===== config.mk =====
export PLATFORM = asap7
export DESIGN_NAME = cache_req_arbiter
export DESIGN_NICKNAME = d
export VERILOG_FILES = /design/src/rtl/cache_ctrl_pkg.sv /design/src/rtl/cache_req_arbiter_rr_arbiter.sv /design/src/rtl/cache_req_arbiter.sv
export SDC_FILE = /design/constraint.sdc
export NUM_CORES = 1
export LEC_CHECK = 0
export ABC_AREA = 0
export BUFFER_PORTS_ARGS = -buffer_cell BUFx2_ASAP7_75t_R
export CORE_MARGIN = 1.2
export CORE_UTILIZATION = 35
export CORNER = BC
export DETAILED_ROUTE_END_ITERATION = 8
export PLACE_DENSITY = 0.68
export SLEW_MARGIN = 20
export SYNTH_ARGS = -nofsm -noshare
export SYNTH_HDL_FRONTEND = slang
export SYNTH_SLANG_ARGS = --single-unit

===== constraint.sdc =====
# times in ps, capacitances in fF
create_clock -name clk -period 270 [get_ports clk]
set_clock_uncertainty 15 [all_clocks]
set_input_delay 27 -clock clk [delete_from_list [all_inputs] [get_ports clk]]
set_output_delay 27 -clock clk [all_outputs]
set_load 5 [all_outputs]

===== src/rtl/cache_ctrl_pkg.sv =====
// Shared types for the cache request arbiter slice.
// Holds FSM states, access classes and the grant index width.
package cache_ctrl_pkg;

  typedef enum logic [1:0] {
    IDLE,
    ISSUE,
    CAPTURE,
    RESP
  } state_t;

  typedef enum logic [1:0] {
    L1_HIT,
    L2_HIT,
    MISS
  } acc_class_t;

  localparam int NUM_REQ_DEF = 4;
  localparam int GNT_W = $clog2(NUM_REQ_DEF);

  // An access that reports both flags counts as an L1 hit.
  function automatic acc_class_t classify(
    input logic l1,
    input logic l2
  );
    if (l1) return L1_HIT;
    if (l2) return L2_HIT;
    return MISS;
  endfunction

endpackage


===== src/rtl/cache_req_arbiter_rr_arbiter.sv =====
// Combinational round-robin pick: first set request at or above ptr.
// Ports: req, ptr in; gnt (one-hot), idx, found out.
module rr_arbiter #(
  parameter int N = 4,
  parameter int W = $clog2(N)
) (
  input  logic [N-1:0] req,
  input  logic [W-1:0] ptr,
  output logic [N-1:0] gnt,
  output logic [W-1:0] idx,
  output logic         found
);

  logic [W-1:0] j;

  always_comb begin
    gnt   = '0;
    idx   = '0;
    found = 1'b0;
    j     = '0;
    for (int i = 0; i < N; i++) begin
      j = W'((int'(ptr) + i) % N);
      if (!found && req[j]) begin
        gnt[j] = 1'b1;
        idx    = j;
        found  = 1'b1;
      end
    end
  end

endmodule


===== src/rtl/cache_req_arbiter.sv =====
// Shares one read-only two-level cache among NUM_REQ requesters.
// Ports: req/resp handshakes, cache read port, busy/grant_id, stats.
module cache_req_arbiter
  import cache_ctrl_pkg::*;
#(
  parameter int NUM_REQ    = 4,
  parameter int ADDR_WIDTH = 11,
  parameter int DATA_WIDTH = 11,
  parameter int CNT_WIDTH  = 16
) (
  input  logic                          clk,
  input  logic                          rst,
  input  logic [NUM_REQ-1:0]            req_valid,
  input  logic [NUM_REQ*ADDR_WIDTH-1:0] req_addr,
  output logic [NUM_REQ-1:0]            req_ready,
  output logic [NUM_REQ-1:0]            resp_valid,
  input  logic [NUM_REQ-1:0]            resp_ready,
  output logic [DATA_WIDTH-1:0]         resp_data,
  output logic                          resp_l1_hit,
  output logic                          resp_l2_hit,
  output logic [ADDR_WIDTH-1:0]         cache_addr,
  output logic                          cache_read,
  input  logic [DATA_WIDTH-1:0]         cache_read_data,
  input  logic                          cache_l1_hit,
  input  logic                          cache_l2_hit,
  output logic                          busy,
  output logic [$clog2(NUM_REQ)-1:0]    grant_id,
  input  logic                          stat_clear,
  output logic [CNT_WIDTH-1:0]          stat_l1_hits,
  output logic [CNT_WIDTH-1:0]          stat_l2_hits,
  output logic [CNT_WIDTH-1:0]          stat_misses
);

  localparam int IW = $clog2(NUM_REQ);
  localparam logic [CNT_WIDTH-1:0] CNT_MAX = '1;
  localparam logic [IW-1:0] LAST = IW'(NUM_REQ - 1);

  state_t               state, state_nx;
  logic [IW-1:0]        rr_ptr;
  logic [IW-1:0]        win_idx;
  logic [NUM_REQ-1:0]   win_gnt;
  logic                 win_any;
  logic [ADDR_WIDTH-1:0] win_addr;
  acc_class_t           cls;

  rr_arbiter #(
    .N(NUM_REQ),
    .W(IW)
  ) u_rr (
    .req  (req_valid),
    .ptr  (rr_ptr),
    .gnt  (win_gnt),
    .idx  (win_idx),
    .found(win_any)
  );

  always_comb begin
    win_addr = '0;
    for (int i = 0; i < NUM_REQ; i++) begin
      if (win_gnt[i]) begin
        win_addr = req_addr[i*ADDR_WIDTH +: ADDR_WIDTH];
      end
    end
  end

  always_comb begin
    state_nx = state;
    unique case (state)
      IDLE:    if (win_any) state_nx = ISSUE;
      ISSUE:   state_nx = CAPTURE;
      CAPTURE: state_nx = RESP;
      RESP:    if (resp_ready[grant_id]) state_nx = IDLE;
      default: state_nx = IDLE;
    endcase
  end

  always_comb begin
    resp_valid = '0;
    if (state == RESP) begin
      resp_valid[grant_id] = 1'b1;
    end
  end

  assign req_ready  = (state == IDLE) ? win_gnt : '0;
  assign cache_read = (state == ISSUE);
  assign busy       = (state != IDLE);
  assign cls        = classify(cache_l1_hit, cache_l2_hit);

  always_ff @(posedge clk or posedge rst) begin
    if (rst) begin
      state       <= IDLE;
      rr_ptr      <= '0;
      grant_id    <= '0;
      cache_addr  <= '0;
      resp_data   <= '0;
      resp_l1_hit <= 1'b0;
      resp_l2_hit <= 1'b0;
    end else begin
      state <= state_nx;
      if (state == IDLE && win_any) begin
        cache_addr <= win_addr;
        grant_id   <= win_idx;
        rr_ptr     <= (win_idx == LAST) ? '0 : win_idx + 1'b1;
      end
      if (state == CAPTURE) begin
        resp_data   <= cache_read_data;
        resp_l1_hit <= cache_l1_hit;
        resp_l2_hit <= cache_l2_hit;
      end
    end
  end

  // Clear has priority over a coinciding CAPTURE increment.
  always_ff @(posedge clk or posedge rst) begin
    if (rst) begin
      stat_l1_hits <= '0;
      stat_l2_hits <= '0;
      stat_misses  <= '0;
    end else if (stat_clear) begin
      stat_l1_hits <= '0;
      stat_l2_hits <= '0;
      stat_misses  <= '0;
    end else if (state == CAPTURE) begin
      unique case (cls)
        L1_HIT: if (stat_l1_hits != CNT_MAX) stat_l1_hits <= stat_l1_hits + 1'b1;
        L2_HIT: if (stat_l2_hits != CNT_MAX) stat_l2_hits <= stat_l2_hits + 1'b1;
        MISS:   if (stat_misses != CNT_MAX) stat_misses <= stat_misses + 1'b1;
        default: ;
      endcase
    end
  end

endmodule


# Word level (Yosys, flattened, before mapping)
# Index checks and enable logic that the tools add are counted.
dict set report op_classes {
  n_eq_ne 11
  muxes 61
  bitwise_logic 3
  n_addsub 7
  n_reduce_logical 26
  magnitude_cmp 10
}
# op n
set op_table {}
lappend op_table {{16-bit 2-to-1 mux} 12}
lappend op_table {{16-bit by 1-bit adder with 16-bit output (second input constant)} 3}
lappend op_table {{16-bit inequality test (second input constant)} 3}
lappend op_table {{11-bit 2-to-1 mux} 4}
lappend op_table {{4-bit 2-to-1 mux} 6}
lappend op_table {{2-bit 2-to-1 mux} 11}
lappend op_table {{1-bit 2-to-1 mux} 17}
lappend op_table {{2-bit nonzero test} 8}
lappend op_table {{2-bit by 3-bit less-than comparator with 1-bit output (second input constant)} 5}
lappend op_table {{4-bit bitwise OR} 3}
lappend op_table {{1-bit binary-select mux with 2-bit select} 5}
lappend op_table {{1-bit demux with 2-bit select} 5}
lappend op_table {{2-bit by 1-bit >= comparator with 1-bit output (second input constant)} 5}
lappend op_table {{1-bit logical AND} 9}
lappend op_table {{3-bit AND reduction} 3}
lappend op_table {{2-bit equality test (second input constant)} 4}
lappend op_table {{2-bit one-hot mux with 4 select lines} 1}
lappend op_table {{2-bit by 1-bit adder with 2-bit output (second input constant)} 2}
lappend op_table {{2-bit adder (second input constant)} 2}
lappend op_table {{2-bit by 1-bit equality test with 1-bit output (second input constant)} 2}
lappend op_table {{2-bit logical NOT} 2}
lappend op_table {{2-bit inequality test (second input constant)} 2}
lappend op_table {{1-bit logical NOT} 3}
lappend op_table {{2-bit AND reduction} 1}
dict set report totals {
  input_bits 68
  out_inout_bits 84
  wordCells 128
  reg_bits 78
}

# Logic depth before layout (Yosys ltp)
# Gate-level depths: netlist of run 1.
dict set report depth {
  depth_word 16
  depth_mapped 7
  depth_no_buf 5
}

# Hierarchy
# From an unflattened synthesis of run 1, not the netlist that was laid out.
dict set report hier_totals {
  hier_cells 530
  hier_area_um2 70.655
}
# mod cells_each seq_area_each_um2 area_per_inst_um2 instances
set by_module_without_submodules {}
lappend by_module_without_submodules {cache_req_arbiter 497 29.568 67.010 1}
lappend by_module_without_submodules {rr_arbiter 33 0.000 3.645 1}

# Worst setup path after synthesis of run 1
# OpenSTA, ideal clock, no wires.
dict set report synth_timing {
  path_type {reg-to-reg}
  start {reg stat_misses[4]}
  end {reg stat_misses[6]}
  stages_incl_launch_ff 8
  path_slack_ps 40.9
  setup_time_ps 14.8
  arrival_time_ps 199.3
  synth_period_minus_slack_ps 229.1
  n_path_buf 2
  required_ps 240.2
  cell_sequence {DFFASRHQNx1 OR5x1 BUFx6f OR3x2 OA31x2 BUFx6f NAND2x2 AND3x2}
}
dict set report synth_via {
  elab_chain_cells 5
  word_cells_on_any_way 8
  cone_classes {1 x add/sub; 1 x eq/ne; 4 x mux; 2 x reduce/logical}
}
# element line
set synth_lines {}
lappend synth_lines {{start: declaration} cache_req_arbiter.sv:31} ;# output logic [CNT_WIDTH-1:0] stat_misses
lappend synth_lines {{start signal: assignment} cache_req_arbiter.sv:127} ;# MISS: if (stat_misses != CNT_MAX) stat_misses <= stat_misses + 1'b1;
lappend synth_lines {{16-bit by 1-bit adder with 16-bit output} cache_req_arbiter.sv:127}
lappend synth_lines {{16-bit 2-to-1 mux} cache_req_arbiter.sv:127}
lappend synth_lines {{16-bit 2-to-1 mux} cache_req_arbiter.sv:124} ;# unique case (cls)
lappend synth_lines {{16-bit 2-to-1 mux} cache_req_arbiter.sv:123} ;# end else if (state == CAPTURE) begin
lappend synth_lines {{16-bit 2-to-1 mux} cache_req_arbiter.sv:119} ;# end else if (stat_clear) begin
# Parallel ways exist; a longest one is shown, timed or not. The select of a mux whose other input is x is not followed.
# A chain may end at the register's enable or synchronous reset.

# Worst setup path in the final report of run 1
dict set report layout_timing {
  start {reg state[1]}
  end {out req_ready[2]}
}
dict set report layout_via {
  elab_chain_cells 2
}
# element line
set layout_lines {}
lappend layout_lines {{start: declaration} cache_req_arbiter.sv:38} ;# state_t state, state_nx;
lappend layout_lines {{start signal: assignment} cache_req_arbiter.sv:99} ;# state <= state_nx;
lappend layout_lines {{2-bit logical NOT} cache_req_arbiter.sv:84} ;# assign req_ready = (state == IDLE) ? win_gnt : '0;
lappend layout_lines {{4-bit 2-to-1 mux} cache_req_arbiter.sv:84}
lappend layout_lines {{end: declaration} cache_req_arbiter.sv:15} ;# output logic [NUM_REQ-1:0] req_ready,
# No other way between the ends.

==> flow_metrics.py, run 1 <==
metrics = {
    "worst_setup_path": {
        "r2r_end": "stat_misses[13]",
        "r2r_start": "stat_misses[3]",
        "reg2reg_slack_ps": 23,
        "worst_ep_arrival_time_ps": 220,
        "endpoint": "req_ready[2]",
        "endpoint_kind": "output port",
        "crit_fanout": 22,
        "cp-start-kind": "flop",
        "startpoint": "state[1]",
        "cp.required_ps": 228,
        "path_class": "flop to output port",
        "worstRegToRegCells": 5,
    },
    "timing": {
        "rsz0062_at_grt": "false",
        "hold_viol": 0,
        "finalSetupViolCount": 0,
        "post-route-min-period_ps": 262,
        "drv_slew": 0,
        "finalCritPeriodShare": 0.972,
        "final.setup.tns_ps": 0,
        "worstMarginPinSlew_ps": 96.4,
        "max_freq_mhz": 3810,
        "maxSlewHeadroom": 0.699,
    },
    "cts": {
        "cts_sinks": 78,
        "cts.repair.resized": 0,
        "clock_latency_ps": 48,
        "cts_root_buffer": "BUFx4",
        "cts_tree": "done",
        "clk_pin_slew_worst_paths_ps": 19,
        "clk_path_buf_depth": 2,
        "cts-buffers-inserted": 9,
        "cts_max_level": 3,
    },
    "synth": {
        "syn_area_um2": 70.4,
        "yosysTopAreaCellShare": 0.420,
        "ys_types": 38,
        "post-synth-top-count-cell": "INVx1",
        "avgSynthCellArea_um2": 0.136,
        "async_flop_share": 1.00,
        "yosys_register_bits": 78,
        "yosysSeqAreaShare": 0.420,
        "synthFlopType": "DFFASRHQNx1",
        "yosysWarnings": 1,
        "synth_area_leader_cell": "DFFASRHQNx1",
        "synthCells": 516,
        "synthTopCellsByArea": "DFFASRHQNx1, OA211x2, INVx1",
        "synth_commonest_cells": "INVx1, DFFASRHQNx1, OR3x1, OA211x2, OA21x2",
    },
    "route": {
        "final_antenna_net_count": 0,
        "wl_m4_um": 184,
        "drc": 0,
        "routed_wl_um": 1770,
        "firstDrtPassIters": 4,
        "via_per_inst": 6.69,
        "wl_m3_um": 833,
        "wire_per_inst_um": 1.98,
        "vias": 5984,
        "wl_m2_um": 667,
        "drtIter0Drc": 113,
    },
    "finish": {
        "drive_gt1_frac": 0.455,
        "final_nets": 855,
        "diodes": 0,
        "final_core_util": 0.474,
        "area_delta_synth_final_pct": 30.6,
    },
    "die": {
        "io_pins": 152,
        "rows": 51,
        "die_h_um": 16.6,
        "coreArea_um2": 194,
        "start_util": 0.363,
        "die_width_um": 16.6,
        "dieArea_um2": 275,
    },
    "pwr": {
        "powerDensity_nw_per_um2": 19200,
        "p_leak_nw": 45.5,
        "ir_drop_mv": 4.51,
    },
    "place": {
        "place.gp.congestion": 0.535,
        "numPortBuffers": 151,
        "dp_hpwl_um": 1330,
    },
    "grt": {
        "grt_pass1_wl_um": 2790,
        "first_global_vias": 5642,
        "grt_remaining_overflow": 0,
        "grt_max_degree": 35,
        "grt_usage": 0.0766,
    },
    "outcome": {
        "status": "finished, final reports clean",
    },
    "job": {
        "cap_violations": 0,
    },
    "hold_path": {
        "hold_class": "input port to flop",
    },
}
## registers in the layout, summed over array words and instances, names as in the netlist
name          flops
stat_l1_hits     16
cache_addr       11
rr_ptr            2
stat_misses      16
grant_id          2
resp_l2_hit       1
resp_data        11
state             2
stat_l2_hits     16
resp_l1_hit       1
## logic make-up after synthesis
family | Yosys count | share of synthesized area
xor gates and xnor gates | 10 | 0.0230
other | 1 | 0.000621
DFF | 78 | 0.420
AOI/OAI and AO/OA | 159 | 0.265
buffers and inverters | 120 | 0.0909
and+or+nand+nor | 148 | 0.201
## power breakdown
group / switching (W) / internal [W]
logic: 0.000550 / 0.000439
clock network: 0.000152 / 0.000128
registers: 0.0000391 / 0.000456
## cell usage in the layout, fill, tap and decap left out, drive strengths merged
| cell type | count |
|---|---|
| BUF | 227 |
| INV | 92 |
| DFFASRHQN | 78 |
| TIEHI | 78 |
| OR3 | 41 |
| OA211 | 39 |
| OA21 | 37 |
| AO21 | 26 |
| AND3 | 24 |
| OR4 | 17 |
| AND2 | 16 |
| NOR2 | 14 |
| NAND2 | 13 |
| AOI21 | 12 |
| AO221 | 12 |
| OAI21 | 11 |
| OA22 | 11 |
| XNOR2 | 10 |
| OR2 | 8 |
| OR5 | 5 |
| NOR3 | 5 |
| AOI211 | 4 |
| AOI221 | 3 |
| AND4 | 2 |
| AND5 | 2 |
| AO32 | 1 |
| NAND3 | 1 |
| AO22 | 1 |
| AO31 | 1 |
| OA31 | 1 |
## critical path, cell delays in order (launching register included)
cell and delay, ps:
DFFASRHQNx1 49, BUFx3 32, AND3x1 41, AND3x1 24
BUFx2 20
## routing by layer
| metal | vias up | share of wire | track usage |
|---|---|---|---|
| M7 | - | 0 | 0 |
| M6 | 0 | 0 | 0 |
| M5 | 0 | 0.045 | 0.0287 |
| M4 | 86 | 0.10 | 0.0340 |
| M3 | 347 | 0.47 | 0.150 |
| M2 | 3282 | 0.38 | 0.163 |
| M1 | 2269 | - | - |
## how the worst min path moves through the flow
stage / slack [ps] / start / cells after the start / endpoint
after global routing: 0.6 / cache_read_data[9] / 4 / resp_data[9]
after detailed placement: 28 / stat_l2_hits[15] / 1 / stat_l2_hits[15]
after global placement: 26 / stat_l2_hits[15] / 1 / stat_l2_hits[15]
final: 4 / cache_read_data[9] / 4 / resp_data[9]
after floorplan: 20 / resp_ready[3] / 2 / state[0]
after CTS: 1 / cache_read_data[8] / 4 / resp_data[8]
## final cells by class
class | instances | area (um^2)
Clock buffer | 13 | 1.41
Clock inverter | 3 | 0.219
Fill cell | 1059 | 102
Inverter | 89 | 3.91
Multi-Input combinational cell | 317 | 34.4
Sequential cell | 78 | 29.6
Tap cell | 102 | 2.97
Tie cell | 78 | 3.41
Timing Repair Buffer | 214 | 16.1
## per-stage QoR
step / hold WS [ps] / setup slack, ps / power, W / area, um^2 / std cells
floorplan: 20.4 / 40.9 / 0.00126 / 73.8 / 593
global placement: 26.4 / 29.2 / 0.00144 / 86.7 / 830
detailed placement: 27.6 / 28.2 / 0.00145 / 86.7 / 830
CTS: 1.02 / 6.93 / 0.00177 / 92.0 / 894
global route: 0.583 / 0.259 / 0.00183 / 92.0 / 894
finish: 3.51 / 7.62 / 0.00176 / 92.0 / 894
## timing repair
item,4_1_cts,5_1_grt
setup buffers,3,0
endpoints found under the setup margin,2,0
endpoints found under the hold margin,49,0
hold buffers,45,0
No activity file was read; power rests on OpenSTA's default activity.
==> run 2: changes to the inputs <==
--- a/config.mk
+++ b/config.mk
@@ -13,4 +13,5 @@
 export DETAILED_ROUTE_END_ITERATION = 8
 export PLACE_DENSITY = 0.68
+export SKIP_LAST_GASP = 1
 export SLEW_MARGIN = 20
 export SYNTH_ARGS = -nofsm -noshare
--- a/constraint.sdc
+++ b/constraint.sdc
@@ -4,3 +4,3 @@
 set_input_delay 27 -clock clk [delete_from_list [all_inputs] [get_ports clk]]
 set_output_delay 27 -clock clk [all_outputs]
-set_load 5 [all_outputs]
+set_load 2 [all_outputs]
==> run 2 against run 1 <==
Via count barely moved; sequential share of layout area grew 0.14 points; hold slack better by 0.067 ps; cell count decreased by 0.45%; highest routed layer unchanged; core utilization down 0.20 points; non-clock buffer count fell by 3; critical path type unchanged.
==> flow_metrics.py, run 2 (synthesis results as in run 1) <==
metrics = {
    "worst_setup_path": {
        "worstRegToRegCells": 5,
        "cp.required_ps": 228,
        "r2r_end": "stat_misses[6]",
        "worst_ep_arrival_time_ps": 218,
        "endpoint_kind": "output port",
        "crit_family": "simple AND/OR/NAND/NOR gates",
        "crit_fanout": 12,
        "path_class": "flop to output port",
        "reg2reg_slack_ps": 24,
        "slowest_stage": "DFFASRHQNx1",
        "crit_chain": "BUFx3 > INVx1 > NAND2x1 > OA21x2 > AND3x1 > BUFx2",
        "r2r_start": "stat_misses[4]",
        "cp-start-kind": "flop",
        "max_stage_delay_ps": 48,
        "worst-path-buf-inv": 3,
    },
    "grt": {
        "grt_remaining_overflow": 0,
        "grt_max_degree": 35,
        "grt_usage": 0.0771,
        "grt_pass1_wl_um": 2800,
        "first_global_vias": 5518,
    },
    "finish": {
        "diodes": 0,
        "fillCellCount": 1079,
        "mostFrequentLayoutCell": "BUFx2",
        "area_delta_synth_final_pct": 30.1,
        "final_nets": 852,
        "final_cell_mix": "BUFx2, INVx1, DFFASRHQNx1, TIEHIx1, OR3x1",
        "largestRegisters": "stat_l1_hits: 16 flops, stat_l2_hits: 16 flops, stat_misses: 16 flops",
        "drive_gt1_frac": 0.452,
    },
    "timing": {
        "finalSetupViolCount": 0,
        "drv_slew": 0,
        "maxSlewHeadroom": 0.675,
        "max_freq_mhz": 3850,
        "setup_ws_ps": 10.5,
        "worstMarginPinSlew_ps": 104,
        "hold_viol": 0,
        "finalCritPeriodShare": 0.961,
        "final.setup.tns_ps": 0,
        "post-route-min-period_ps": 260,
        "rsz0062_at_grt": "false",
    },
    "cts": {
        "cts_root_buffer": "BUFx4",
        "cts.repair.resized": 0,
        "cts_sinks": 78,
        "cts_tree": "done",
        "clk_pin_slew_worst_paths_ps": 17,
        "cts-buffers-inserted": 9,
        "clock_latency_ps": 47,
        "cts_max_level": 3,
        "clk_path_buf_depth": 2,
    },
    "route": {
        "drtIter0Drc": 158,
        "drc": 0,
        "firstDrtPassIters": 4,
        "wire_per_inst_um": 1.97,
        "wl_m3_um": 825,
        "top_layer": "M5",
        "final_antenna_net_count": 0,
        "via_per_inst": 6.73,
        "vias": 5988,
        "routed_wl_um": 1750,
        "wl_m2_um": 655,
        "wl_m4_um": 198,
    },
    "pwr": {
        "p_leak_nw": 45.1,
        "p_switching_w": 0.000629,
        "ir_drop_mv": 5.44,
        "powerDensity_nw_per_um2": 18200,
        "sw_frac_of_total": 0.378,
        "p_int_w": 0.00104,
        "combPwrFrac": 0.526,
        "clockPowerShare": 0.176,
        "seq_power_share": 0.298,
    },
    "die": {
        "die_width_um": 16.6,
        "rows": 51,
        "coreArea_um2": 194,
        "die_h_um": 16.6,
        "start_util": 0.363,
        "io_pins": 152,
        "dieArea_um2": 275,
    },
    "place": {
        "place.gp.congestion": 0.544,
        "numPortBuffers": 151,
        "dp_hpwl_um": 1320,
        "dp_slack_ps": 28.1,
    },
    "hold_path": {
        "min-delay-start": "stat_clear",
        "hold_class": "input port to flop",
        "worstHoldEndpoint": "stat_misses[7]",
        "hold_depth": 4,
    },
    "outcome": {
        "status": "finished, final reports clean",
    },
    "job": {
        "cap_violations": 0,
    },
}
## run 2: changes by cell type in the layout (fill, tap and decap cells not counted)
| cell | previous run | this run |
|---|---|---|
| BUFx3 | 14 | 19 |
| BUFx6f | 4 | 0 |
| INVx3 | 3 | 0 |
| BUFx12 | 0 | 2 |
| BUFx2 | 198 | 196 |
| BUFx8 | 2 | 0 |
## run 2: area by class of cell
type                    count  area (um^2)  area share
repair buffers            211         15.7       0.171
flip-flops and latches     78         29.6       0.323
well taps                 102         2.97      0.0325
multi-input cells         317         34.4       0.376
tie cells                  78         3.41      0.0372
inverters                  89         3.91      0.0427
clock buffers              15         1.68      0.0183
## run 2: through the flow
step / cells / instance area, um^2 / power (W) / hold WS, ps / util
6_report: 890 / 91.6 / 0.00167 / 3.58 / 0.472
5_1_grt: 890 / 91.6 / 0.00173 / 1.06 / 0.472
4_1_cts: 889 / 91.5 / 0.00168 / 1.02 / 0.471
3_5_place_dp: 829 / 86.5 / 0.00134 / 27.0 / 0.446
3_3_place_gp: 829 / 86.5 / 0.00134 / 26.6 / 0.446
2_1_floorplan: 593 / 73.8 / 0.00115 / 20.4 / -
## run 2: how the worst max path moves through the flow
stage | start | to | slack, ps | cells past startpoint
global placement | stat_misses[4] | stat_misses[6] | 28 | 5
finish | rr_ptr[1] | req_ready[2] | 10 | 6
CTS | rr_ptr[0] | req_ready[0] | 6 | 7
detailed placement | stat_misses[4] | stat_misses[6] | 28 | 5
global route | rr_ptr[1] | req_ready[2] | 1 | 6
floorplan | stat_misses[4] | stat_misses[6] | 41 | 7
## run 2: power groups by stage
stage	clock [W]	sequential, W	combinational, W
2_1_floorplan	0	0.000501	0.000651
3_3_place_gp	0	0.000518	0.000819
3_5_place_dp	0	0.000520	0.000819
5_1_grt	0.000311	0.000502	0.000921
6_report	0.000293	0.000496	0.000876
4_1_cts	0.000298	0.000497	0.000880
## run 2: worst register-to-register path, delay by kind of cell (launching register included)
kind	cells	stage delay (ps)
AO/OA/AOI/OAI	1	34
flip-flops	1	52
AND/OR/NAND/NOR	4	133
## run 2: timing repair
action	in CTS	in global routing
endpoints found under the hold margin	58	0
hold buffers	41	0
endpoints found under the setup margin	3	1
setup buffers	4	1
cloned	0	0
## run 2: metal layers
metal	vias to the layer above	GRT usage
M1	2262	-
M2	3239	0.172
M3	403	0.147
M4	84	0.0318
M5	0	0.0269
M6	0	0
M7	-	0
==> run 3: changes to the inputs <==
Settings changed: REMOVE_ABC_BUFFERS from default to 1, SLEW_MARGIN 20 to 40.
Clock period 270 ps to 320 ps, I/O delays scaled along.
==> run 3 against run 2 <==
Critical path depth shrank 1; count of clock-buffer cells in the layout shrank 4; flip-flop and latch count is the same; cell count shrank 1.8%; cell area shrank 1.5%; non-clock buffer count shrank 16; global-route usage shrank 0.054 points; register-to-register slack gained 39 ps; first-iteration DRC count grew 46%; setup slack gained 11 ps; combinational power shrank 20%.
==> flow_metrics.py, run 3 (synthesis results as in run 1) <==
metrics = {
    "outcome": {
        "status": "finished, final reports clean",
    },
    "route": {
        "drtIter0Drc": 231,
        "drc": 0,
        "final_antenna_net_count": 0,
        "routed_wl_um": 1750,
        "firstDrtPassIters": 4,
        "via_per_inst": 6.82,
        "wire_per_inst_um": 2.00,
        "vias": 5957,
    },
    "finish": {
        "area_delta_synth_final_pct": 28.1,
        "fin_area_um2": 90.2,
        "fillCellCount": 1042,
        "final_nets": 836,
        "diodes": 0,
        "final_core_util": 0.465,
        "final_cell_mix": "BUFx2, INVx1, DFFASRHQNx1, TIEHIx1, OR3x1",
        "drive_gt1_frac": 0.440,
        "mostFrequentLayoutCell": "BUFx2",
        "largestRegisters": "stat_l1_hits: 16 flops, stat_l2_hits: 16 flops, stat_misses: 16 flops",
    },
    "worst_setup_path": {
        "crit_family": "compound AO/OA/AOI/OAI gates",
        "crit_chain": "AO21x1 > OA211x2 > AOI211x1 > AND3x1 > BUFx2",
        "cp.required_ps": 273,
        "worst_ep_arrival_time_ps": 251,
        "max_stage_delay_ps": 66,
        "slowest_stage": "DFFASRHQNx1",
        "crit_fanout": 12,
        "path_class": "flop to output port",
        "endpoint_kind": "output port",
        "cp-start-kind": "flop",
        "worst-path-buf-inv": 1,
    },
    "grt": {
        "first_global_vias": 5406,
        "grt_usage": 0.0766,
        "grt_pass1_wl_um": 2770,
        "grt_max_degree": 44,
        "grt_remaining_overflow": 0,
    },
    "timing": {
        "setup_ws_ps": 21.9,
        "maxSlewHeadroom": 0.626,
        "finalCritPeriodShare": 0.932,
        "final.setup.tns_ps": 0,
        "max_freq_mhz": 3350,
        "rsz0062_at_grt": "false",
        "drv_slew": 0,
        "post-route-min-period_ps": 298,
        "finalSetupViolCount": 0,
        "hold_viol": 0,
        "worstMarginPinSlew_ps": 120,
    },
    "cts": {
        "clk_path_buf_depth": 2,
        "cts-buffers-inserted": 9,
        "cts_root_buffer": "BUFx4",
        "cts_sinks": 78,
        "cts.repair.resized": 0,
        "cts_tree": "done",
        "cts_max_level": 3,
        "hold_buffers": 36,
        "clk_pin_slew_worst_paths_ps": 18,
        "clock_latency_ps": 48,
        "post-cts-setup-buffer-count": 0,
    },
    "hold_path": {
        "hold_class": "input port to async pin",
    },
    "pwr": {
        "clockPowerShare": 0.173,
        "p_leak_nw": 43.9,
        "seq_power_share": 0.316,
        "powerDensity_nw_per_um2": 15200,
        "combPwrFrac": 0.511,
        "sw_frac_of_total": 0.394,
        "p_int_w": 0.000829,
        "ir_drop_mv": 3.97,
        "p_switching_w": 0.000540,
    },
    "die": {
        "rows": 51,
        "start_util": 0.363,
        "die_width_um": 16.6,
        "coreArea_um2": 194,
        "die_h_um": 16.6,
        "io_pins": 152,
        "dieArea_um2": 275,
    },
    "place": {
        "numPortBuffers": 151,
        "dp_slack_ps": 68.6,
        "place.gp.congestion": 0.543,
        "dp_hpwl_um": 1290,
        "placed_area_um2": 85.9,
    },
    "job": {
        "cap_violations": 0,
    },
}
==> run 3: cell count changes in the layout (fill, tap and decap cells not counted) <==
cell,delta
BUFx12,-1
BUFx2,-7
INVx5,+2
INVx4,+1
INVx3,+1
BUFx6f,+1
BUFx3,-13
==> run 3: final timing paths <==
path	depth (start not counted)	to	startpoint	slack [ps]
max reg2reg	5	stat_misses[14]	stat_misses[4]	62
max in group asynchronous	4	stat_misses[13]	rst	211
max	5	req_ready[0]	rr_ptr[0]	22
min	3	resp_data[8]	rst	2
min reg2reg	1	stat_l2_hits[15]	stat_l2_hits[15]	27
min in group clk	3	cache_addr[8]	req_addr[19]	4
==> run 3: tightest hold or removal path, delay by kind of cell <==
family	cells	cell delay, ps
buffers and inverters	3	62
==> run 3: per-layer routing <==
metal	global-route usage	vias to the layer above	wire, um
M1	-	2231	-
M2	0.173	3258	681
M3	0.139	394	780
M4	0.0394	74	219
M5	0.0255	0	64
M6	0	0	0
M7	0	-	0
==> run 3: cell type report <==
cell class                 count  area (um^2)  share of cell area
multi-input combinational    317         34.4               0.381
timing repair buffer         195         14.4               0.159
inverter                      89         3.91              0.0433
sequential                    78         29.6               0.328
tie                           78         3.41              0.0378
tap                          102         2.97              0.0330
clock buffer                  11         1.22              0.0136
clock inverter                 4        0.365             0.00404
==> run 3: power groups by stage <==
| stage | combinational, W | sequential [W] | clock, W |
|---|---|---|---|
| detailed placement | 0.000680 | 0.000441 | 0 |
| floorplan | 0.000477 | 0.000456 | 0 |
| finish | 0.000699 | 0.000432 | 0.000237 |
| global route | 0.000735 | 0.000437 | 0.000252 |
| global placement | 0.000681 | 0.000440 | 0 |
| CTS | 0.000703 | 0.000433 | 0.000242 |
==> run 3: through the flow <==
| stage | total power, W | hold WS [ps] | std cells |
|---|---|---|---|
| after floorplan | 0.000932 | 11.0 | 562 |
| after global placement | 0.00112 | 26.6 | 822 |
| after detailed placement | 0.00112 | 27.3 | 822 |
| after CTS | 0.00138 | 0.439 | 873 |
| after global routing | 0.00142 | 0.437 | 874 |
| final | 0.00137 | 2.34 | 874 |
